[config.mk]
export PLATFORM = asap7
export DESIGN_NAME = div_seq_32bit
export DESIGN_NICKNAME = d
export VERILOG_FILES = /design/src/rtl/div_seq_32bit_pkg.sv /design/src/rtl/div_seq_32bit_sub_nbit.sv /design/src/rtl/div_seq_32bit.sv
export SDC_FILE = /design/constraint.sdc
export NUM_CORES = 1
export LEC_CHECK = 0
export ABC_CLOCK_PERIOD_IN_PS = 5390
export BUFFER_PORTS_ARGS = -buffer_cell BUFx4_ASAP7_75t_R
export CAP_MARGIN = 20
export CORE_MARGIN = 2
export CORE_UTILIZATION = 64
export CORNER = WC
export CTS_CLUSTER_DIAMETER = 30
export CTS_CLUSTER_SIZE = 10
export DETAILED_ROUTE_END_ITERATION = 6
export GPL_ROUTABILITY_DRIVEN = 0
export PLACE_DENSITY = 0.88
export SYNTH_ARGS = -nofsm -noshare
export SYNTH_HDL_FRONTEND = slang
export SYNTH_HIERARCHICAL = 1
export SYNTH_MINIMUM_KEEP_SIZE = 0
export SYNTH_SLANG_ARGS = --single-unit
export TNS_END_PERCENT = 20
[constraint.sdc]
# times in ps, capacitances in fF
create_clock -name Clk -period 5390 [get_ports Clk]
set_input_delay 0 -clock Clk [delete_from_list [all_inputs] [get_ports Clk]]
set_output_delay 0 -clock Clk [all_outputs]
set_load 3 [all_outputs]
[src/rtl/div_seq_32bit_pkg.sv]
// Shared definitions for the sequential divider: state encoding, default
// width, the divide-by-zero quotient, and the 1-bit full adder cell used
// by the ripple subtractor.
package div_seq_32bit_pkg;

  localparam int DIV_WIDTH = 32;

  typedef enum logic [1:0] {
    S_IDLE = 2'd0,
    S_RUN  = 2'd1,
    S_DONE = 2'd2
  } state_e;

  // Quotient reported when the divisor is zero (all ones).
  localparam logic [DIV_WIDTH-1:0] DBZ_QUOTIENT = '1;

  // 1-bit full adder cell: returns {carry_out, sum}.
  function automatic logic [1:0] full_add(input logic a, input logic b, input logic cin);
    full_add = {(a & b) | (a & cin) | (b & cin), a ^ b ^ cin};
  endfunction

endpackage

[src/rtl/div_seq_32bit_sub_nbit.sv]
// N-bit ripple subtractor: a - b computed as a + ~b + 1 through a chain of
// full adder cells. borrow_o is the inverted carry-out, so it is high
// exactly when a < b.
module div_seq_32bit_sub_nbit
  import div_seq_32bit_pkg::*;
#(
  parameter int N = DIV_WIDTH + 1
) (
  input  logic [N-1:0] a_i,
  input  logic [N-1:0] b_i,
  output logic [N-1:0] diff_o,
  output logic         borrow_o
);

  logic [N:0] carry;

  // Ripple the carry through one full adder cell per bit, B inverted, Cin=1.
  always_comb begin
    carry    = '0;
    diff_o   = '0;
    carry[0] = 1'b1;
    for (int i = 0; i < N; i++) begin
      {carry[i+1], diff_o[i]} = full_add(a_i[i], ~b_i[i], carry[i]);
    end
  end

  assign borrow_o = ~carry[N];

endmodule

[src/rtl/div_seq_32bit.sv]
// Iterative unsigned restoring divider. One quotient bit is produced per
// clock by a trial subtraction of the divisor from the shifted partial
// remainder.
//
// Handshake: Start is sampled only in IDLE; the edge that sees Start=1 in
// IDLE accepts Dividend/Divisor. Busy is high while iterating, Done pulses
// for exactly one cycle when Quotient/Remainder/DivByZero become valid.
// Results hold until the next Done; an accepted Start clears DivByZero at
// once. Start in RUN or DONE is dropped, never queued.
module div_seq_32bit
  import div_seq_32bit_pkg::*;
#(
  parameter int WIDTH = DIV_WIDTH
) (
  input  logic             Clk,
  input  logic             Rst_n,
  input  logic             Start,
  input  logic [WIDTH-1:0] Dividend,
  input  logic [WIDTH-1:0] Divisor,
  output logic             Busy,
  output logic             Done,
  output logic [WIDTH-1:0] Quotient,
  output logic [WIDTH-1:0] Remainder,
  output logic             DivByZero,
  output logic [1:0]       DbgState
);

  localparam int CW = (WIDTH > 1) ? $clog2(WIDTH) : 1;

  state_e           state_q;
  logic [WIDTH-1:0] d_q;
  logic [WIDTH:0]   r_q;
  logic [WIDTH-1:0] q_q;
  logic [CW-1:0]    cnt_q;
  logic [WIDTH-1:0] quot_q;
  logic [WIDTH-1:0] rem_q;
  logic             dbz_q;

  logic [WIDTH:0]   trial_a;
  logic [WIDTH:0]   trial_b;
  logic [WIDTH:0]   trial_diff;
  logic             trial_borrow;
  logic [WIDTH:0]   r_d;
  logic [WIDTH-1:0] q_d;

  // The partial remainder stays below the divisor, so its top bit is
  // only ever an intermediate carry bit and is not read back.
  logic             unused_r_top;
  assign unused_r_top = r_q[WIDTH];

  // Shift the next dividend bit into the remainder and try subtracting D.
  assign trial_a = {r_q[WIDTH-1:0], q_q[WIDTH-1]};
  assign trial_b = {1'b0, d_q};

  div_seq_32bit_sub_nbit #(
    .N (WIDTH + 1)
  ) u_sub_nbit (
    .a_i      (trial_a),
    .b_i      (trial_b),
    .diff_o   (trial_diff),
    .borrow_o (trial_borrow)
  );

  // Restore on borrow, otherwise keep the difference; record the quotient bit.
  always_comb begin
    r_d = trial_borrow ? trial_a : trial_diff;
    q_d = {q_q[WIDTH-2:0], ~trial_borrow};
  end

  // Controller, iteration registers and result registers.
  always_ff @(posedge Clk or negedge Rst_n) begin
    if (!Rst_n) begin
      state_q <= S_IDLE;
      d_q     <= '0;
      r_q     <= '0;
      q_q     <= '0;
      cnt_q   <= '0;
      quot_q  <= '0;
      rem_q   <= '0;
      dbz_q   <= 1'b0;
    end else begin
      case (state_q)
        S_IDLE: begin
          if (Start) begin
            if (Divisor != '0) begin
              d_q     <= Divisor;
              r_q     <= '0;
              q_q     <= Dividend;
              cnt_q   <= CW'(WIDTH - 1);
              dbz_q   <= 1'b0;
              state_q <= S_RUN;
            end else begin
              quot_q  <= {WIDTH{1'b1}};
              rem_q   <= Dividend;
              dbz_q   <= 1'b1;
              state_q <= S_DONE;
            end
          end
        end
        S_RUN: begin
          r_q <= r_d;
          q_q <= q_d;
          if (cnt_q == '0) begin
            quot_q  <= q_d;
            rem_q   <= r_d[WIDTH-1:0];
            state_q <= S_DONE;
          end else begin
            cnt_q <= cnt_q - 1'b1;
          end
        end
        S_DONE: begin
          state_q <= S_IDLE;
        end
        default: begin
          state_q <= S_IDLE;
        end
      endcase
    end
  end

  assign Busy      = (state_q == S_RUN);
  assign Done      = (state_q == S_DONE);
  assign Quotient  = quot_q;
  assign Remainder = rem_q;
  assign DivByZero = dbz_q;
  assign DbgState  = state_q;

endmodule

==> flow_summary.yaml, run 1 <==
outcome:
  status: "finished, final reports clean"
synthesis:
  synth_simple_gate_area_frac: 0.0782
  ys_warn_count: 33
  synth_comb_area_leader: "compound AO/OA/AOI/OAI gates"
  synth_cell_types: 28
  syn_inst: 998
  synth_common_cells: "233 x INVx1, 168 x DFFASRHQNx1, 132 x AO21x1, 67 x AND2x2, 67 x BUFx2"
  synth_fa_ha_area_frac: 0.0473
  yosys-top-cells-area: "DFFASRHQNx1 46%, AO21x1 8.4%, INVx1 7.4%"
  ys_seq_area_frac: 0.461
  async_flop_share: 1.00
  synthFlopType: "DFFASRHQNx1"
  yosys_register_bits: 168
  synth.most_common_cell: "INVx1"
  synth_compound_area_frac: 0.275
  synth_area_leader_cell: "DFFASRHQNx1"
  syn_area_um2: 138
  synth_xor_area_frac: 0.00127
  yosys.area.top_type_share: 0.461
  synth.avg_cell_area_um2: 0.138
worst_setup_path:
  crit_path_frequent_cell: "FAx1"
  slowest_stage: "INVx2"
  required_ps: 5480
  cp_slowest_stage_delay_ps: 112
  worst_ep_arrival_time_ps: 2584
  worstPathMaxFanout: 33
  start_kind: "register"
  cp-end-kind: "register"
  critPathKind: "register to register"
  r2r_cells: 65
clock_network:
  cts_tree: "built"
  clk_path_buf_depth: 2
  htreeDepth: 4
  cts_buffers: 17
  postCtsSetupBuffers: 0
  cts.reportedPaths.clkPinSlew_ps: 24
  clockRootBuffer: "BUFx4"
  worstSkewPairLatency_ps: 125
  ctsHoldBuffers: 182
  cts_sinks: 168
timing:
  worst_slew_pin_slew_ps: 285
  min_period_over_period: 0.463
  hold_viol: 0
  rsz0062_at_grt: "false"
  period_minus_slack_ps: 2494
  fin_skew_ps: 8.30
  holdWs_ps: 3.28
  maxSlewViolCount: 0
  relSlewSlack: 0.110
  max_freq_ghz: 0.401
  setup_tns_ps: 0
  setup_violations: 0
finish:
  layoutNonFillerInstCount: 1534
  syn_to_final_growth_pct: 26.1
  final_util: 0.831
  layout.nets: 1517
  drive_above_1_share: 0.333
  num_antenna_cells: 0
hold_path:
  hold_path_depth: 6
  hold_path.class: "input port to register"
placement:
  dpl.hpwl_mm: 2.14
  place.port_buffers: 135
  post-place-cells: 1317
routing:
  first_iter_violations: 305
  wl_per_cell_um: 2.17
  firstDrtPassIters: 4
  finalWirelength_mm: 3.33
  routed_via_density: 7.10
  drc: 0
  drtAntennaViolNets: 0
  vias: 10900
die:
  std_cell_rows: 53
  die_w_um: 18.7
  start_util: 0.659
  ios: 136
  die_h_um: 18.7
  core_area_um2: 209
  die-area_um2: 349
pwr:
  peakVddDrop_v: 0.000465
  powerDensity_nw_per_um2: 1180
  leakage_uw: 1.73
grt:
  grt_max_degree: 102
  grt_first_pass_wirelength_mm: 5.24
  grt_usage: 0.116
  overflow: 0
  grt_pass1_vias: 9804
run:
  drv_cap: 0
[sequential cells by signal (all words and copies together), names as in the netlist]
register	count
Remainder	32
DivByZero	1
Quotient	32
r_q	32
cnt_q	5
d_q	32
DbgState	2
q_q	32
[report_power, final]
part	switching (uW)	internal [uW]	total, uW
clock	10.4	14.7	25.1
sequential	7.18	50.3	57.9
combinational	63.3	58.0	123
[cell type report]
class,count,area [um2]
Clock buffer,25,4.81
Clock inverter,4,0.350
Fill cell,850,35.3
Inverter,234,10.3
Multi-Input combinational cell,488,55.4
Sequential cell,168,63.7
Tap cell,106,3.09
Tie cell,169,7.39
Timing Repair Buffer,340,29.0
[cells by family (layout without fill, tap and decap cells)]
logic type / count (synthesis) / after routing
AOI/OAI and AO/OA: 334 / 334
xor gates and xnor gates: 1 / 1
adders and majority gates: 32 / 32
buffers and inverters: 340 / 603
DFF: 168 / 168
other: 2 / 169
and+or+nand+nor: 121 / 121
[worst paths after layout]
kind / end / start / slack [ps]
worst min register to register: Quotient[21] / q_q[20] / 76
worst max-delay path: Remainder[6] / q_q[31] / 2896
worst max register to register: Remainder[6] / q_q[31] / 2896
min in group asynchronous: DivByZero / Rst_n / 11
max in group asynchronous: q_q[5] / Rst_n / 5288
worst min-delay path: q_q[4] / Dividend[4] / 3
[metal layers]
| metal | global-route usage | vias to the layer above | wire [um] |
|---|---|---|---|
| M7 | 0 | - | 0 |
| M1 | - | 3826 | - |
| M6 | 0 | 0 | 2 |
| M4 | 0.0417 | 103 | 555 |
| M2 | 0.267 | 5871 | 999 |
| M5 | 0.0227 | 2 | 91 |
| M3 | 0.237 | 1093 | 1680 |
[metrics by stage]
step	power, uW	cell area (um2)	worst slack, ps
2_1_floorplan	166	145	3216
3_3_place_gp	173	155	3030
3_5_place_dp	175	155	2947
4_1_cts	204	174	2900
5_1_grt	212	174	2770
6_report	206	174	2896
[worst max-delay path: cells and delay by family, from the launching register on]
| kind | cells | cell delay (ps) |
|---|---|---|
| adders and majority gates | 32 | 1214 |
| buffers and inverters | 29 | 994 |
| AOI/OAI and AO/OA | 3 | 121 |
| DFF | 1 | 85 |
| and+or+nand+nor | 1 | 27 |
[placed cells by master, fill, tap and decap left out, types with 5 or more instances in the layout]
cell         synthesis  layout
INVx1              233     231
BUFx2               67     201
DFFASRHQNx1        168     168
TIEHIx1              1     168
BUFx4                0     135
AO21x1             132     131
AND2x2              67      67
AOI21x1             66      66
AND3x1              36      36
AO32x1              33      33
AOI211x1            32      32
AOI22x1             32      32
OA211x2             32      32
FAx1                32      32
BUFx10               0      21
NAND2x1              5       5
OR4x1                5       5
(Power assumes the default switching activity.)
==> run 2, diff against run 1 <==
ABC_AREA = 1   (was default)
ABC_CLOCK_PERIOD_IN_PS = 2470   (was 5390)
CORE_UTILIZATION = 59   (was 64)
PLACE_DENSITY = 0.82   (was 0.88)
clock period = 2470 ps   (was 5390 ps; I/O delays follow)
==> flow_summary.yaml, run 2 <==
placement:
  post-place-cells: 1383
  dpl.hpwl_mm: 2.07
  place.port_buffers: 135
synthesis:
  synth_area_leader_cell: "DFFASRHQNx1"
  synthFlopType: "DFFASRHQNx1"
  syn_inst: 1015
  synth_common_cells: "234 x INVx1, 168 x DFFASRHQNx1, 104 x AOI21x1, 97 x OAI21x1, 91 x NOR2x1"
  yosys.area.top_type_share: 0.455
  ys_seq_area_frac: 0.455
  async_flop_share: 1.00
  yosys_register_bits: 168
  yosys-top-cells-area: "DFFASRHQNx1 45%, AOI21x1 8.7%, OAI21x1 8.1%"
  synth_cell_types: 25
  ys_warn_count: 33
  synth.avg_cell_area_um2: 0.138
  synth.most_common_cell: "INVx1"
  syn_area_um2: 140
pwr:
  leakage_uw: 1.95
  total_power_uw: 282
  switching_power_uw: 122
  combPwrFrac: 0.484
  p_sw_frac: 0.433
  p_clk_frac: 0.188
  p_int_uw: 158
  p_seq_frac: 0.328
  peakVddDrop_v: 0.000798
  powerDensity_nw_per_um2: 1540
worst_setup_path:
  slowest_stage: "DFFASRHQNx1"
  worst_ep_arrival_time_ps: 2450
  worstPathMaxFanout: 32
  r2r_cells: 67
  crit_path_frequent_cell: "FAx1"
  cp-end-kind: "register"
  rr_startpoint: "q_q[31]"
  start_kind: "register"
  cp_slowest_stage_delay_ps: 99
  worstSetupEndpoint: "Remainder[12]"
  timing.rr.end: "Remainder[12]"
  worstSetupStartpoint: "q_q[31]"
  ff2ff_setup_slack_ps: 133
  critPathKind: "register to register"
  required_ps: 2583
grt:
  overflow: 0
  grt_usage: 0.0965
  grt_pass1_vias: 9553
  grt_first_pass_wirelength_mm: 4.91
  grt_max_degree: 88
clock_network:
  cts_sinks: 168
  worstSkewPairLatency_ps: 127
  clk_path_buf_depth: 2
  cts.reportedPaths.clkPinSlew_ps: 26
  htreeDepth: 4
  clockRootBuffer: "BUFx4"
  cts_buffers: 17
  postCtsSetupBuffers: 0
  cts_tree: "built"
timing:
  period_minus_slack_ps: 2337
  max_freq_ghz: 0.428
  maxSlewViolCount: 0
  min_period_over_period: 0.946
  setup_violations: 0
  hold_viol: 2
  setup_tns_ps: 0
  worst_slew_pin_slew_ps: 265
  relSlewSlack: 0.172
  fin_skew_ps: 9.58
  holdWs_ps: -2.10
  rsz0062_at_grt: "false"
die:
  die_h_um: 19.4
  std_cell_rows: 56
  ios: 136
  die_w_um: 19.4
  core_area_um2: 232
  start_util: 0.604
  die-area_um2: 377
finish:
  layout.nets: 1622
  final_common_cell: "BUFx2"
  mostFrequentLayoutCells: "240 x BUFx2, 233 x INVx1, 168 x DFFASRHQNx1, 168 x TIEHIx1, 135 x BUFx4"
  layoutNonFillerInstCount: 1648
  multi_input_area_um2: 60.9
  fillers: 1117
  seq_area_um2: 63.7
  num_antenna_cells: 0
  drive_above_1_share: 0.300
  syn_to_final_growth_pct: 30.7
routing:
  finalWirelength_mm: 2.95
  routed_via_density: 6.30
  drc: 0
  vias: 10400
  wl_per_cell_um: 1.79
  drtAntennaViolNets: 0
  first_iter_violations: 240
  firstDrtPassIters: 4
hold_path:
  hold_path.class: "input port to async pin"
run:
  drv_cap: 0
outcome:
  status: "finished, violations left"
  violations: "negative hold slack"
[run 2: cells by family after synthesis]
| kind of cell | after synthesis | share of synthesized area |
|---|---|---|
| buffers and inverters | 296 | 0.110 |
| and+or+nand+nor | 215 | 0.140 |
| other | 2 | 0.000625 |
| AOI/OAI and AO/OA | 301 | 0.247 |
| adders and majority gates | 32 | 0.0466 |
| xor gates and xnor gates | 1 | 0.00125 |
| DFF | 168 | 0.455 |
[run 2: worst min path at each step]
stage | from | slack [ps] | cells past startpoint | endpoint
after CTS | Dividend[27] | 0.2 | 7 | Remainder[27]
final | Rst_n | -2 | 5 | Quotient[27]
after global placement | Rst_n | 39 | 1 | Quotient[26]
after detailed placement | Rst_n | 39 | 1 | Quotient[27]
after global routing | Dividend[24] | 0.03 | 6 | q_q[24]
after floorplan | Rst_n | -28 | 0 | DbgState[0]
[run 2: per-layer routing]
| layer | routed length (um) | global-route usage |
|---|---|---|
| M4 | 345 | 0.0273 |
| M7 | 0 | 0 |
| M3 | 1450 | 0.187 |
| M6 | 0 | 0 |
| M2 | 1070 | 0.236 |
| M5 | 83 | 0.0230 |
[run 2: repair_timing]
action | CTS | global route
hold buffers | 229 | 4
endpoints found under the hold margin | 184 | 4
endpoints found under the setup margin | 0 | 32
[run 2: worst max-delay path: cells and delay by family (launching register included)]
kind | cells | cell delay [ps]
compound gates | 3 | 116
fa+ha+maj | 32 | 1173
simple gates | 3 | 70
flops | 1 | 99
buf+inv | 29 | 852
[run 2: area by class of cell]
cell class              instances  share of cell area
flip-flops and latches        168               0.348
multi-input cells             549               0.333
repair buffers                383               0.176
inverters                     235              0.0566
tie cells                     169              0.0404
clock buffers                  21              0.0214
well taps                     112              0.0178
clock inverters                11             0.00701
[run 2: metrics by stage]
stage	instance area [um2]	setup WS (ps)	hold WS, ps	utilization
detailed placement	161	125	38.8	0.693
global route	183	0.653	0.0285	0.789
CTS	183	108	0.154	0.788
global placement	161	157	39.2	0.693
floorplan	147	275	-28.2	-
finish	183	133	-2.10	0.789
[run 2: power groups by stage]
| stage | Sequential (uW) | Clock (uW) | Combinational (uW) |
|---|---|---|---|
| after floorplan | 91.2 | 0 | 115 |
| after detailed placement | 93.6 | 0 | 124 |
| after global routing | 93.5 | 55.2 | 144 |
| after global placement | 93.3 | 0 | 123 |
| final | 92.6 | 53.1 | 137 |
| after CTS | 92.4 | 53.1 | 136 |
==> run 3, diff against run 2 <==
CORE_UTILIZATION = 60   (was 59)
PLACE_DENSITY = 0.83   (was 0.82)
SYNTH_HIERARCHICAL = default   (was 1)
SYNTH_MINIMUM_KEEP_SIZE = default   (was 0)
==> flow_summary.yaml, run 3 <==
outcome:
  status: "finished, final reports clean"
finish:
  final_common_cell: "NAND2x1"
  syn_to_final_growth_pct: 28.3
  num_antenna_cells: 0
  fillers: 1225
  drive_above_1_share: 0.299
  mostFrequentLayoutCells: "267 x NAND2x1, 226 x BUFx2, 220 x INVx1, 168 x DFFASRHQNx1, 168 x TIEHIx1"
  layout.nets: 1724
  final_util: 0.786
clock_network:
  cts.reportedPaths.clkPinSlew_ps: 24
  cts_tree: "built"
  clockRootBuffer: "BUFx4"
  worstSkewPairLatency_ps: 128
  cts_sinks: 168
  cts_buffers: 17
  clk_path_buf_depth: 2
  htreeDepth: 4
routing:
  first_iter_violations: 188
  routed_via_density: 6.31
  wl_per_cell_um: 1.82
  firstDrtPassIters: 4
  finalWirelength_mm: 3.20
  drc: 0
  drtAntennaViolNets: 0
  vias: 11100
timing:
  max_freq_ghz: 0.422
  maxSlewViolCount: 0
  fin_skew_ps: 10.4
  holdWs_ps: 3.09
  hold_viol: 0
  period_minus_slack_ps: 2368
  relSlewSlack: 0.159
  setup_violations: 0
  worst_slew_pin_slew_ps: 269
  min_period_over_period: 0.959
worst_setup_path:
  cp_slowest_stage_delay_ps: 100
  crit_path_frequent_cell: "FAx1"
  cp-end-kind: "register"
  required_ps: 2580
  worst_ep_arrival_time_ps: 2478
  critPathKind: "register to register"
  worstPathMaxFanout: 32
  cpLargestDelayFamily: "adder cells"
  critPathBufInv: 31
  start_kind: "register"
  slowest_stage: "DFFASRHQNx1"
die:
  die-area_um2: 397
  die_w_um: 19.9
  ios: 136
  std_cell_rows: 58
  die_h_um: 19.9
  core_area_um2: 249
  start_util: 0.613
synthesis:
  yosys_register_bits: 168
  syn_inst: 1136
  yosys-top-cells-area: "DFFASRHQNx1 42%, NAND2x1 16%, AOI21x1 7.6%"
  async_flop_share: 1.00
  ys_seq_area_frac: 0.418
  synth_cell_types: 23
  synth_common_cells: "271 x NAND2x1, 221 x INVx1, 168 x DFFASRHQNx1, 99 x AOI21x1, 70 x OAI21x1"
  synth_area_leader_cell: "DFFASRHQNx1"
  ys_warn_count: 1
  synth.most_common_cell: "NAND2x1"
  yosys.area.top_type_share: 0.418
  synth.avg_cell_area_um2: 0.134
  syn_area_um2: 152
  synthFlopType: "DFFASRHQNx1"
grt:
  grt_max_degree: 105
  grt_pass1_vias: 10300
  overflow: 0
  grt_usage: 0.0981
  grt_first_pass_wirelength_mm: 5.13
hold_path:
  hold_path.class: "input port to register"
pwr:
  peakVddDrop_v: 0.00140
  powerDensity_nw_per_um2: 2380
  leakage_uw: 1.76
run:
  drv_cap: 0
placement:
  dpl.hpwl_mm: 2.15
  place.port_buffers: 135
-- run 3: metal layers --
| metal | wire length (um) | part of all wire | track usage | up-vias |
|---|---|---|---|---|
| M1 | - | - | - | 4193 |
| M2 | 1120 | 0.35 | 0.230 | 6091 |
| M3 | 1580 | 0.49 | 0.196 | 695 |
| M4 | 372 | 0.12 | 0.0276 | 105 |
| M5 | 126 | 0.039 | 0.0267 | 0 |
| M6 | 0 | 0 | 0 | 0 |
| M7 | 0 | 0 | 0 | - |
-- run 3: kinds of logic after synthesis --
kind of cell / synth area share
and+or+nand+nor: 0.267
buffers and inverters: 0.0998
AOI/OAI and AO/OA: 0.173
DFF: 0.418
adders and majority gates: 0.0402
xor gates and xnor gates: 0.00211
other: 0.000287
-- run 3: area by class of cell --
cell class | instances | area (um2) | area share
inverter | 225 | 10.0 | 0.0513
multi-input combinational | 678 | 73.7 | 0.377
sequential | 168 | 63.7 | 0.326
tie | 168 | 7.35 | 0.0376
clock inverter | 10 | 1.43 | 0.00731
timing repair buffer | 369 | 31.8 | 0.163
clock buffer | 22 | 4.13 | 0.0211
tap | 116 | 3.38 | 0.0173
-- run 3: worst min-delay path, cell delays in order --
cell and delay (ps):
BUFx2 25, BUFx4 38, BUFx2 28, AND2x2 33, AOI21x1 15, AOI21x1 13
-- run 3: repair_timing --
item	4_1_cts	5_1_grt
setup endpoints to repair	0	64
hold buffers	213	4
endpoints found under the hold margin	191	4
setup buffers	0	3
-- run 3: report_power, final --
part	leakage [uW]	internal (uW)	switching, uW
Combinational	1.25	115	169
Clock	0.101	28.9	25.4
Sequential	0.402	106	19.5
Total	1.76	250	213
-- run 3: through the flow --
step | TNS [ps] | setup WS, ps | total power [uW] | instance area [um2] | instances
after floorplan | 0 | 215 | 349 | 160 | 1303
after global placement | 0 | 110 | 389 | 173 | 1503
after detailed placement | 0 | 63.1 | 393 | 173 | 1503
after CTS | 0 | 48.8 | 460 | 194 | 1748
after global routing | -82.2 | -12.9 | 484 | 195 | 1756
final | 0 | 102 | 465 | 195 | 1756
-- run 3: path summary, 6_finish.rpt --
| check | startpoint | to | slack, ps | depth (start not counted) |
|---|---|---|---|---|
| worst min register to register | r_q[30] | r_q[30] | 86 | 1 |
| worst max-delay path | q_q[31] | r_q[2] | 102 | 69 |
| worst max register to register | q_q[31] | r_q[2] | 102 | 69 |
| worst min-delay path | Dividend[14] | Remainder[14] | 3 | 6 |
| max in group asynchronous | Rst_n | Remainder[8] | 2357 | 6 |
| min in group asynchronous | Rst_n | Quotient[24] | 20 | 6 |
